--- src/rtl/key_sel_debounce_pkg.sv ---
// Shared types for the push-button conditioning stage.
// Channel FSM encoding and default debounce timing.
package key_sel_debounce_pkg;

  typedef enum logic [1:0] {
    S_IDLE = 2'd0,
    S_PCHK = 2'd1,
    S_HELD = 2'd2,
    S_RCHK = 2'd3
  } key_st_e;

  localparam int DEB_CYCLES_DEF = 50000;
  localparam int CNT_W_DEF      = 16;
  localparam int SEL_W_DEF      = 2;
  localparam int N_KEYS_DEF     = 2;

endpackage

--- src/rtl/key_sel_debounce_if.sv ---
// Key/select bundle between the board buttons and the mux select logic.
// master drives raw keys; slave returns conditioned levels, pulses and sel.
interface key_sel_debounce_if #(
  parameter int N_KEYS = 2,
  parameter int SEL_W  = 2
);
  logic [N_KEYS-1:0] key_n;
  logic [N_KEYS-1:0] key_level;
  logic [N_KEYS-1:0] key_press;
  logic [SEL_W-1:0]  sel;
  logic              sel_chg;

  modport master (
    output key_n,
    input  key_level,
    input  key_press,
    input  sel,
    input  sel_chg
  );

  modport slave (
    input  key_n,
    output key_level,
    output key_press,
    output sel,
    output sel_chg
  );
endinterface

--- src/rtl/key_sel_debounce_key.sv ---
// One button channel: 2-flop synchroniser, stability counter, FSM.
// level follows the debounced state; press pulses once per accepted press.
module key_sel_debounce_key
  import key_sel_debounce_pkg::*;
#(
  parameter int DEB_CYCLES = DEB_CYCLES_DEF,
  parameter int CNT_W      = CNT_W_DEF
) (
  input  logic clk,
  input  logic rst,
  input  logic key_n_i,
  output logic level_o,
  output logic press_o
);

  localparam logic [CNT_W-1:0] DEB = CNT_W'(DEB_CYCLES);
  localparam logic [CNT_W-1:0] ONE = CNT_W'(1);

  logic             sync1_q;
  logic             sync2_q;
  logic             p;
  key_st_e          st_q;
  logic [CNT_W-1:0] cnt_q;
  logic             level_q;
  logic             press_q;

  // Released (high) is the safe reset value for an active-low button.
  always_ff @(posedge clk or posedge rst) begin
    if (rst) begin
      sync1_q <= 1'b1;
      sync2_q <= 1'b1;
    end else begin
      sync1_q <= key_n_i;
      sync2_q <= sync1_q;
    end
  end

  assign p = ~sync2_q;

  always_ff @(posedge clk or posedge rst) begin
    if (rst) begin
      st_q    <= S_IDLE;
      cnt_q   <= '0;
      level_q <= 1'b0;
      press_q <= 1'b0;
    end else begin
      press_q <= 1'b0;
      unique case (st_q)
        S_IDLE: begin
          if (p) begin
            st_q  <= S_PCHK;
            cnt_q <= ONE;
          end
        end
        S_PCHK: begin
          if (!p) begin
            st_q  <= S_IDLE;
            cnt_q <= '0;
          end else if (cnt_q == DEB) begin
            st_q    <= S_HELD;
            cnt_q   <= '0;
            level_q <= 1'b1;
            press_q <= 1'b1;
          end else begin
            cnt_q <= cnt_q + ONE;
          end
        end
        S_HELD: begin
          if (!p) begin
            st_q  <= S_RCHK;
            cnt_q <= ONE;
          end
        end
        S_RCHK: begin
          if (p) begin
            st_q  <= S_HELD;
            cnt_q <= '0;
          end else if (cnt_q == DEB) begin
            st_q    <= S_IDLE;
            cnt_q   <= '0;
            level_q <= 1'b0;
          end else begin
            cnt_q <= cnt_q + ONE;
          end
        end
      endcase
    end
  end

  assign level_o = level_q;
  assign press_o = press_q;

endmodule

--- src/rtl/key_sel_debounce.sv ---
// Button conditioning plus wrap-around mux select register.
// KEY0 steps sel up, KEY1 steps it down; simultaneous presses cancel.
module key_sel_debounce
  import key_sel_debounce_pkg::*;
#(
  parameter int N_KEYS     = N_KEYS_DEF,
  parameter int DEB_CYCLES = DEB_CYCLES_DEF,
  parameter int CNT_W      = CNT_W_DEF,
  parameter int SEL_W      = SEL_W_DEF
) (
  input  logic clk,
  input  logic rst,
  key_sel_debounce_if.slave bus
);

  for (genvar g = 0; g < N_KEYS; g++) begin : g_key
    key_sel_debounce_key #(
      .DEB_CYCLES (DEB_CYCLES),
      .CNT_W      (CNT_W)
    ) u_key (
      .clk     (clk),
      .rst     (rst),
      .key_n_i (bus.key_n[g]),
      .level_o (bus.key_level[g]),
      .press_o (bus.key_press[g])
    );
  end

  logic             inc;
  logic             dec;
  logic [SEL_W-1:0] sel_q;
  logic [SEL_W-1:0] sel_d;
  logic             sel_chg_q;
  logic             sel_chg_d;

  assign inc = bus.key_press[0] & ~bus.key_press[1];
  assign dec = bus.key_press[1] & ~bus.key_press[0];

  // Natural SEL_W-bit wrap gives the modulo step in both directions.
  always_comb begin
    sel_d     = sel_q;
    sel_chg_d = 1'b0;
    unique case (1'b1)
      inc: begin
        sel_d     = sel_q + SEL_W'(1);
        sel_chg_d = 1'b1;
      end
      dec: begin
        sel_d     = sel_q - SEL_W'(1);
        sel_chg_d = 1'b1;
      end
      default: ;
    endcase
  end

  always_ff @(posedge clk or posedge rst) begin
    if (rst) begin
      sel_q     <= '0;
      sel_chg_q <= 1'b0;
    end else begin
      sel_q     <= sel_d;
      sel_chg_q <= sel_chg_d;
    end
  end

  assign bus.sel     = sel_q;
  assign bus.sel_chg = sel_chg_q;

endmodule

--- src/flat_wrapper.sv ---
// flat-port wrapper written by rule: the top's interface ports become plain ports
module key_sel_debounce_flat import key_sel_debounce_pkg::*;
#(
  parameter int N_KEYS     = N_KEYS_DEF,
  parameter int DEB_CYCLES = DEB_CYCLES_DEF,
  parameter int CNT_W      = CNT_W_DEF,
  parameter int SEL_W      = SEL_W_DEF
)
  (clk, rst, bus_key_n, bus_key_level, bus_key_press, bus_sel, bus_sel_chg);
  key_sel_debounce_if #(.N_KEYS(N_KEYS), .SEL_W(SEL_W)) bus_i ();
  input  logic clk;
  input  logic rst;
  input wire logic [$bits(bus_i.key_n)-1:0] bus_key_n;
  output wire logic [$bits(bus_i.key_level)-1:0] bus_key_level;
  output wire logic [$bits(bus_i.key_press)-1:0] bus_key_press;
  output wire logic [$bits(bus_i.sel)-1:0] bus_sel;
  output wire logic [$bits(bus_i.sel_chg)-1:0] bus_sel_chg;
  assign bus_i.key_n = bus_key_n;
  assign bus_key_level = bus_i.key_level;
  assign bus_key_press = bus_i.key_press;
  assign bus_sel = bus_i.sel;
  assign bus_sel_chg = bus_i.sel_chg;
  key_sel_debounce #(.N_KEYS(N_KEYS), .DEB_CYCLES(DEB_CYCLES), .CNT_W(CNT_W), .SEL_W(SEL_W)) u_core (.clk(clk), .rst(rst), .bus(bus_i));
endmodule
--- config.mk ---
export PLATFORM = asap7
export DESIGN_NAME = key_sel_debounce_flat
export DESIGN_NICKNAME = d
export VERILOG_FILES = /design/src/rtl/key_sel_debounce_pkg.sv /design/src/rtl/key_sel_debounce_if.sv /design/src/rtl/key_sel_debounce_key.sv /design/src/rtl/key_sel_debounce.sv /design/src/flat_wrapper.sv
export SDC_FILE = /design/constraint.sdc
export NUM_CORES = 1
export LEC_CHECK = 0
export ABC_AREA = 1
export BUFFER_PORTS_ARGS = -buffer_cell BUFx2_ASAP7_75t_R
export CAP_MARGIN = 30
export CORE_ASPECT_RATIO = 0.75
export CORE_MARGIN = 1.5
export CORE_UTILIZATION = 35
export CORNER = TC
export DETAILED_ROUTE_END_ITERATION = 8
export GPL_ROUTABILITY_DRIVEN = 0
export PLACE_DENSITY = 0.52
export SYNTH_ARGS = -nofsm -noshare
export SYNTH_HDL_FRONTEND = slang
export SYNTH_HIERARCHICAL = 1
export SYNTH_MINIMUM_KEEP_SIZE = 0
export SYNTH_SLANG_ARGS = --single-unit
--- constraint.sdc ---
# times in ps, capacitances in fF
create_clock -name clk -period 280 [get_ports clk]
set_clock_uncertainty 20 [all_clocks]
set_input_delay 28 -clock clk [delete_from_list [all_inputs] [get_ports clk]]
set_output_delay 28 -clock clk [all_outputs]
set_load 1 [all_outputs]
==> flow_summary.toml, run 1 <==
[outcome]
run_status = "finished, final reports clean"

[yosys]
yosys.area.top_type_share_pct = 38.7
synth.cells.most_frequent = "DFFASRHQNx1_ASAP7_75t_R (47), INVx1_ASAP7_75t_R (46), NAND2x1_ASAP7_75t_R (45)"
synth_top_cells_by_area = "DFFASRHQNx1_ASAP7_75t_R (39%), NAND2x1_ASAP7_75t_R (8.5%), NOR2x1_ASAP7_75t_R (8.4%)"
netlist_instances = 335
postSynth.asyncResetShare_pct = 100
synth.avg_cell_area_um2 = 0.138
synth.most_common_cell = "DFFASRHQNx1_ASAP7_75t_R"
netlist_area_um2 = 46.1
synth_sequential_area_ratio_pct = 38.7
yosysTopAreaCell = "DFFASRHQNx1_ASAP7_75t_R"
synth-warning-count = 35
synth_flop_cell = "DFFASRHQNx1_ASAP7_75t_R"
ys_types = 29
synth.ff_latch_count = 47

[pwr]
power_mw = 0.385
vdd_ir_drop_max_mv = 2.05
pwr-share-seq_pct = 38.4
p_int_mw = 0.234
power_density_mw_per_mm2 = 7150
combinationalPowerShare_pct = 29.1
p_sw_share_pct = 39.4
switchingPower_mw = 0.152
p_leak_nw = 39.9
share_clk_of_total_power_pct = 32.6

[critical_path]
endpoint_kind = "flop"
arrival_ps = 293
cp.required_ps = 302
cp-start-kind = "flop"
rrSetupSlack_ps = 9
worstSetupPathType = "reg2reg"
critical_path_peak_fanout = 9

[floorplan]
die_height_um = 12.9
ioPinCount = 11
core_footprint_um2 = 129
die_wd_um = 16.3
starting_density_of_the_core_pct = 35.8
die_area_um2 = 210
rows = 36

[final_layout]
final_core_util_pct = 41.9
n_fill_cell = 666
final_design_area_no_fill_um2 = 53.9
finish.net_count = 427
drive_gt1_share_pct = 30.0
area_overhead_vs_synth_pct = 16.9
antenna_cells = 0
layout.cells.non_filler = 496

[global_route]
global_route.usage.total_pct = 4.97
globalRouteOverflowTotal = 0
grt_start_max_net_pins = 14
first_global_vias = 2678
first_pass_grt_wire_length_um = 1340

[drt]
detailedRoute.firstPassIterationCount = 4
route.m3.wl_um = 350
via_count = 2918
routed_wirelength_um = 815
viasPerCell = 5.88
drt_drc_violations_left = 0
m2_length_um = 416
dr_wl_m4_um = 37
routedWlPerCell_um = 1.64
initialDrtViolationCount = 22
drt.antenna.violating_nets = 0

[cts]
cts_repair_resize_count = 0
clk-insertion-delay-late_ps = 59
tritoncts = "built"
tritoncts_num_sinks = 47
cts.path.max_buffers = 2
path_clk_slew_ps = 27
clock-root-buffer = "BUFx4_ASAP7_75t_R"
cts-buffers-inserted = 5
level_count_of_the_clock_h_tree = 2

[placed_design]
placement.cell_area_um2 = 52.0
numPortBuffers = 10
hpwl_um = 619
place.detailed.instances = 475

[sta]
post-route-period-util_pct = 96.7
timing.slew.headroom_pct = 60.4
finalSetupTns_ps = 0
max_clock_freq_mhz = 3690
grt_setup_unrepaired = "no"
worst_pin_slew_ps = 127
finalWorstPathRequiredPeriod_ps = 271
slew_viols_final = 0
setup_viol = 0
finalHoldViolations = 0

[hold_path]
worstHoldPathType = "in2async"

[flow_run]
cap_viol_max_count = 0
==> final timing paths <==
check                      cells past startpoint                                        from                                          end
max reg2reg                                    8  u_core/g_key[0].u_key/cnt_q[0]$_DFFE_PP0P_  u_core/g_key[0].u_key/cnt_q[13]$_DFFE_PP0P_
max in group asynchronous                      6                                         rst   u_core/g_key[1].u_key/cnt_q[1]$_DFFE_PP0P_
min reg2reg                                    1     u_core/g_key[1].u_key/sync1_q$_DFF_PP1_      u_core/g_key[1].u_key/sync2_q$_DFF_PP1_
min                                            6                                         rst                 u_core/bus.sel_chg$_DFF_PP0_
max                                            8  u_core/g_key[0].u_key/cnt_q[0]$_DFFE_PP0P_  u_core/g_key[0].u_key/cnt_q[13]$_DFFE_PP0P_
min in group clk                               5                                bus_key_n[1]      u_core/g_key[1].u_key/sync1_q$_DFF_PP1_
==> cell usage in the layout, fill, tap and decap left out, types with 3 or more instances in the layout <==
cell type                 n
XOR2x2_ASAP7_75t_R       14
AND2x2_ASAP7_75t_R       19
NAND3x1_ASAP7_75t_R       5
BUFx4_ASAP7_75t_R         5
BUFx6f_ASAP7_75t_R        3
NOR3x1_ASAP7_75t_R        6
AOI21x1_ASAP7_75t_R      17
OAI21x1_ASAP7_75t_R      20
BUFx2_ASAP7_75t_R        23
NOR2x1_ASAP7_75t_R       44
INVx2_ASAP7_75t_R         5
AND3x1_ASAP7_75t_R        6
AO21x1_ASAP7_75t_R        5
OA21x2_ASAP7_75t_R        5
NAND2x1_ASAP7_75t_R      45
NAND2x2_ASAP7_75t_R      10
INVx1_ASAP7_75t_R        46
TIEHIx1_ASAP7_75t_R      47
BUFx3_ASAP7_75t_R        18
AO22x2_ASAP7_75t_R       11
NOR2x2_ASAP7_75t_R        7
DFFASRHQNx1_ASAP7_75t_R  47
==> sequential cells by signal, summed over array words and instances (netlist names) <==
name / flops
u_core/g_key.u_key/cnt_q: 32
u_core/g_key.u_key/sync1_q: 2
u_core/g_key.u_key/st_q: 4
u_core/bus.sel: 2
u_core/g_key.u_key/level_o: 2
u_core/bus.sel_chg: 1
u_core/g_key.u_key/press_o: 2
u_core/g_key.u_key/sync2_q: 2
==> routing by layer <==
metal / GRT usage [%] / part of all wire (%) / up-vias
M1: - / - / 1167
M2: 13.8 / 51 / 1672
M3: 8.66 / 43 / 70
M4: 0.891 / 4.5 / 9
M5: 0.984 / 1.2 / 0
M6: 0 / 0 / 0
M7: 0 / 0 / -
==> metrics by stage <==
stage | setup WS (ps) | hold slack, ps
6_report | 9.19 | 14.8
5_1_grt | 1.14 | 13.8
4_1_cts | 3.09 | 13.8
3_5_place_dp | 2.50 | 13.5
3_3_place_gp | 7.52 | 13.7
2_1_floorplan | 12.4 | -6.46
==> cell families after synthesis <==
family,synth area share [%]
buffers and inverters,6.99
XOR/XNOR,6.33
AO/OA/AOI/OAI,15.5
flip-flops,38.7
other,0.285
AND/OR/NAND/NOR,32.2
==> cell type report <==
class / instances / area [um2] / area share [%]
tie: 47 / 2.06 / 3.81
multi-input combinational: 226 / 24.9 / 46.2
timing repair buffer: 43 / 3.62 / 6.71
inverter: 53 / 2.45 / 4.55
clock buffer: 8 / 0.933 / 1.73
sequential: 47 / 17.8 / 33.1
tap: 72 / 2.10 / 3.90
==> power groups by stage <==
stage	Combinational [mW]	Sequential, mW	Clock (mW)
after CTS	0.109	0.148	0.127
final	0.112	0.148	0.125
after detailed placement	0.106	0.152	0
after global routing	0.119	0.149	0.133
after floorplan	0.0915	0.151	0
after global placement	0.105	0.152	0
==> worst max-delay path, stage by stage, from the launching register on <==
cell	delay (ps)
DFFASRHQNx1_ASAP7_75t_R	87
NAND2x2_ASAP7_75t_R	25
INVx3_ASAP7_75t_R	13
NAND2x2_ASAP7_75t_R	11
NOR2x1_ASAP7_75t_R	12
AOI21x1_ASAP7_75t_R	26
BUFx6f_ASAP7_75t_R	30
OAI21x1_ASAP7_75t_R	14
AOI21x1_ASAP7_75t_R	13
==> repair_timing <==
action,CTS,global route
setup endpoints to repair,0,8
hold buffers,12,0
setup buffers,0,1
endpoints found under the hold margin,29,0
Power figures use the tool's default switching activity.
==> run 2: changes to the inputs <==
Settings changed: CTS_BUF_LIST set to BUFx8_ASAP7_75t_R.
==> flow_summary.toml, run 2 (synthesis gave the netlist of run 1 again) <==
[outcome]
run_status = "finished, final reports clean"

[pwr]
power_mw = 0.412
power_density_mw_per_mm2 = 7640
vdd_ir_drop_max_mv = 2.17
p_leak_nw = 40.2

[sta]
timing.slew.headroom_pct = 60.7
max_clock_freq_mhz = 3710
finalWorstPathRequiredPeriod_ps = 269
setup_viol = 0
worst_pin_slew_ps = 126
grt_setup_unrepaired = "no"
slew_viols_final = 0
finalHoldViolations = 0
post-route-period-util_pct = 96.2
finalSetupTns_ps = 0

[cts]
clock-root-buffer = "BUFx8_ASAP7_75t_R"
tritoncts = "built"
clk-insertion-delay-late_ps = 49
cts.path.max_buffers = 2
cts_repair_resize_count = 0
path_clk_slew_ps = 17
cts-buffers-inserted = 5
tritoncts_num_sinks = 47
level_count_of_the_clock_h_tree = 2

[global_route]
first_global_vias = 2667
globalRouteOverflowTotal = 0
global_route.usage.total_pct = 4.94
first_pass_grt_wire_length_um = 1340
grt_start_max_net_pins = 14

[critical_path]
critical_path_peak_fanout = 9
r2r_cells = 8
worstSetupPathType = "reg2reg"
cp.required_ps = 292
arrival_ps = 282
cells_along_the_critical_path = "NAND2x2, INVx3, NAND2x2, NOR2x1, AOI21x1, BUFx6f, OAI21x1, AOI21x1"
critical-path-max-stage-delay_ps = 84
endpoint_kind = "flop"
rrSetupSlack_ps = 11
timing.rr.end = "u_core/g_key[0].u_key/cnt_q[13]$_DFFE_PP0P_"
critical_path.reg2reg.startpoint = "u_core/g_key[0].u_key/cnt_q[0]$_DFFE_PP0P_"
cp-start-kind = "flop"
critical_path.slowest_cell = "DFFASRHQNx1_ASAP7_75t_R"

[floorplan]
rows = 36
die_area_um2 = 210
ioPinCount = 11
core_footprint_um2 = 129
die_wd_um = 16.3
starting_density_of_the_core_pct = 35.8
die_height_um = 12.9

[drt]
drt.antenna.violating_nets = 0
routedWlPerCell_um = 1.63
routed_wirelength_um = 806
via_count = 2871
initialDrtViolationCount = 23
drt_drc_violations_left = 0
viasPerCell = 5.82
detailedRoute.firstPassIterationCount = 4

[final_layout]
drive_gt1_share_pct = 29.2
most_frequent_cells_in_the_layout = "INVx1_ASAP7_75t_R (47), DFFASRHQNx1_ASAP7_75t_R (47), TIEHIx1_ASAP7_75t_R (47)"
area_overhead_vs_synth_pct = 17.2
regMostFlops = "u_core/g_key.u_key/cnt_q"
layout.cells.non_filler = 493
finish.net_count = 424
antenna_cells = 0
top_regs = "u_core/g_key.u_key/cnt_q (32), u_core/g_key.u_key/st_q (4)"
largest_register_ffs = 32

[hold_path]
worstHoldPathType = "in2async"

[placed_design]
numPortBuffers = 10
place.detailed.instances = 475
hpwl_um = 619

[flow_run]
cap_viol_max_count = 0
[run 2: what timing repair did]
action,4_1_cts,5_1_grt
hold endpoints to repair,25,0
setup buffers,0,1
endpoints found under the setup margin,0,3
hold buffers,9,0
[run 2: worst max-delay path by stage]
stage / from / end / slack [ps] / cells past startpoint
2_1_floorplan: u_core/g_key[1].u_key/cnt_q[0]$_DFFE_PP0P_ / u_core/g_key[1].u_key/cnt_q[11]$_DFFE_PP0P_ / 12 / 7
3_3_place_gp: u_core/g_key[0].u_key/cnt_q[0]$_DFFE_PP0P_ / u_core/g_key[0].u_key/cnt_q[14]$_DFFE_PP0P_ / 8 / 8
3_5_place_dp: u_core/g_key[0].u_key/cnt_q[0]$_DFFE_PP0P_ / u_core/g_key[0].u_key/cnt_q[15]$_DFFE_PP0P_ / 2 / 8
4_1_cts: u_core/g_key[0].u_key/cnt_q[0]$_DFFE_PP0P_ / u_core/g_key[0].u_key/cnt_q[15]$_DFFE_PP0P_ / 5 / 8
5_1_grt: u_core/g_key[0].u_key/cnt_q[0]$_DFFE_PP0P_ / u_core/g_key[0].u_key/cnt_q[15]$_DFFE_PP0P_ / 2 / 8
6_report: u_core/g_key[0].u_key/cnt_q[0]$_DFFE_PP0P_ / u_core/g_key[0].u_key/cnt_q[13]$_DFFE_PP0P_ / 11 / 8
[run 2: report_power, final]
| part | internal [mW] | switching (mW) | total (mW) |
|---|---|---|---|
| Clock | 0.0855 | 0.0669 | 0.152 |
| Sequential | 0.133 | 0.0154 | 0.149 |
| Combinational | 0.0407 | 0.0705 | 0.111 |
[run 2: worst max-delay path, delay by kind of cell (launching register included)]
family	cells	cell delay, ps
simple gates	3	48
buf+inv	2	43
flops	1	84
compound gates	3	54
[run 2: cell type report]
cell class / count / area, um2
Multi-Input combinational cell: 226 / 24.9
Clock buffer: 7 / 1.22
Tap cell: 72 / 2.10
Sequential cell: 47 / 17.8
Clock inverter: 1 / 0.0437
Inverter: 53 / 2.45
Fill cell: 662 / 74.6
Timing Repair Buffer: 40 / 3.40
Tie cell: 47 / 2.06
[run 2: metal layers]
layer / wire (um) / track usage (%) / vias up
M1: - / - / 1161
M2: 417 / 13.8 / 1638
M3: 339 / 8.51 / 67
M4: 39 / 0.891 / 5
M5: 9 / 0.984 / 0
M6: 0 / 0 / 0
M7: 0 / 0 / -
[run 2: metrics by stage]
stage	instance area (um2)	utilization, %	hold WS (ps)	worst slack (ps)
global route	54.0	42.0	7.00	2.39
floorplan	48.0	-	-6.46	12.4
detailed placement	52.0	40.4	13.5	2.50
CTS	53.9	41.9	6.90	4.53
global placement	52.0	40.4	13.7	7.52
finish	54.0	42.0	5.28	10.6
==> run 3: changes to the inputs <==
Settings changed: CORE_UTILIZATION 35 to 40, PLACE_DENSITY 0.52 to 0.58.
Clock period 280 ps to 300 ps, I/O delays scaled along.
==> flow_summary.toml, run 3 (synthesis gave the netlist of run 1 again) <==
[cts]
tritoncts = "built"
path_clk_slew_ps = 19
cts.path.max_buffers = 2
clk-insertion-delay-late_ps = 50
clock-root-buffer = "BUFx8_ASAP7_75t_R"
level_count_of_the_clock_h_tree = 2
cts_repair_resize_count = 0
cts-buffers-inserted = 5
tritoncts_num_sinks = 47

[hold_path]
worstHoldPathType = "in2async"

[critical_path]
endpoint_kind = "flop"
critical-path-max-stage-delay_ps = 74
cells_along_the_critical_path = "INVx1, NOR2x1, AND2x2, NAND2x1, NOR2x1, INVx1, OA21x2"
arrival_ps = 286
cp.required_ps = 312
cp-start-kind = "flop"
worstSetupPathType = "reg2reg"
critical_path_peak_fanout = 5
critical_path.slowest_cell = "DFFASRHQNx1_ASAP7_75t_R"

[pwr]
power_density_mw_per_mm2 = 6890
share_clk_of_total_power_pct = 34.5
p_leak_nw = 37.7
combinationalPowerShare_pct = 27.2
switchingPower_mw = 0.144
pwr-share-seq_pct = 38.3
p_int_mw = 0.219
p_sw_share_pct = 39.7
vdd_ir_drop_max_mv = 2.37

[global_route]
globalRouteOverflowTotal = 0
first_global_vias = 2620
first_pass_grt_wire_length_um = 1300
global_route.usage.total_pct = 5.23
grt_start_max_net_pins = 23

[final_layout]
regMostFlops = "u_core/g_key.u_key/cnt_q"
largest_register_ffs = 32
finish.net_count = 415
most_frequent_cells_in_the_layout = "DFFASRHQNx1_ASAP7_75t_R (47), TIEHIx1_ASAP7_75t_R (47), INVx1_ASAP7_75t_R (46)"
final_design_area_no_fill_um2 = 52.6
drive_gt1_share_pct = 27.7
top_regs = "u_core/g_key.u_key/cnt_q (32), u_core/g_key.u_key/st_q (4)"
area_overhead_vs_synth_pct = 14.2
antenna_cells = 0

[sta]
finalSetupTns_ps = 0
finalWorstPathRequiredPeriod_ps = 273
slew_viols_final = 0
worst_pin_slew_ps = 74.8
max_clock_freq_mhz = 3660
grt_setup_unrepaired = "no"
setup_viol = 0
finalHoldViolations = 0
post-route-period-util_pct = 91.1
timing.slew.headroom_pct = 76.6

[floorplan]
rows = 33
die_wd_um = 15.4
starting_density_of_the_core_pct = 41.8
die_height_um = 12.3
core_footprint_um2 = 110
die_area_um2 = 189
ioPinCount = 11

[drt]
via_count = 2891
routedWlPerCell_um = 1.62
detailedRoute.firstPassIterationCount = 2
drt.antenna.violating_nets = 0
drt_drc_violations_left = 0
initialDrtViolationCount = 31
routed_wirelength_um = 773
viasPerCell = 6.06

[placed_design]
hpwl_um = 589
placement.cell_area_um2 = 50.9
numPortBuffers = 10

[flow_run]
cap_viol_max_count = 0

[outcome]
run_status = "finished, final reports clean"
[run 3: path summary, 6_finish.rpt]
path | startpoint | to | slack [ps] | cells after the start
max | u_core/g_key[0].u_key/cnt_q[12]$_DFFE_PP0P_ | u_core/g_key[0].u_key/cnt_q[0]$_DFFE_PP0P_ | 27 | 7
max in group asynchronous | rst | u_core/g_key[1].u_key/sync1_q$_DFF_PP1_ | 206 | 4
min | rst | u_core/g_key[0].u_key/st_q[1]$_DFFE_PP0P_ | 7 | 4
min reg2reg | u_core/g_key[1].u_key/sync1_q$_DFF_PP1_ | u_core/g_key[1].u_key/sync2_q$_DFF_PP1_ | 24 | 1
max reg2reg | u_core/g_key[0].u_key/cnt_q[12]$_DFFE_PP0P_ | u_core/g_key[0].u_key/cnt_q[0]$_DFFE_PP0P_ | 27 | 7
min in group clk | bus_key_n[0] | u_core/g_key[0].u_key/sync1_q$_DFF_PP1_ | 12 | 4
[run 3: repair_timing]
item	4_1_cts	5_1_grt
hold endpoints to repair	45	0
setup buffers	0	0
hold buffers	9	0
[run 3: metal layers]
layer,wire length [um],vias up,track usage [%]
M2,402,1646,15.0
M6,0,0,0
M7,0,-,0
M3,309,100,8.37
M5,9,0,1.09
M4,52,5,1.18
M1,-,1140,-
[run 3: final cells by class]
cell class	instances	area (um2)
clock buffer	5	0.875
clock inverter	2	0.160
fill	559	57.5
inverter	53	2.45
multi-input combinational	226	24.9
sequential	47	17.8
tap	66	1.92
tie	47	2.06
timing repair buffer	31	2.43
[run 3: power groups by stage]
stage          Combinational [mW]  Sequential, mW  Clock (mW)
2_1_floorplan              0.0854           0.141           0
3_3_place_gp               0.0972           0.142           0
3_5_place_dp               0.0970           0.142           0
4_1_cts                    0.0992           0.139       0.128
5_1_grt                     0.105           0.140       0.134
6_report                   0.0986           0.139       0.125
[run 3: worst max-delay path: cells and delay by family, from the launching register on]
kind	cells	cell delay, ps
AOI/OAI and AO/OA	1	27
buffers and inverters	2	57
DFF	1	74
and+or+nand+nor	4	77
[run 3: through the flow]
stage	instances	hold WS, ps	util, %	total power, mW	setup slack (ps)
3_3_place_gp	461	15.8	46.2	0.240	31.2
6_report	477	6.71	47.8	0.363	26.7
3_5_place_dp	461	15.9	46.2	0.239	31.0
2_1_floorplan	379	-4.46	-	0.226	32.4
4_1_cts	477	8.13	47.8	0.366	31.0
5_1_grt	477	8.98	47.8	0.378	19.8
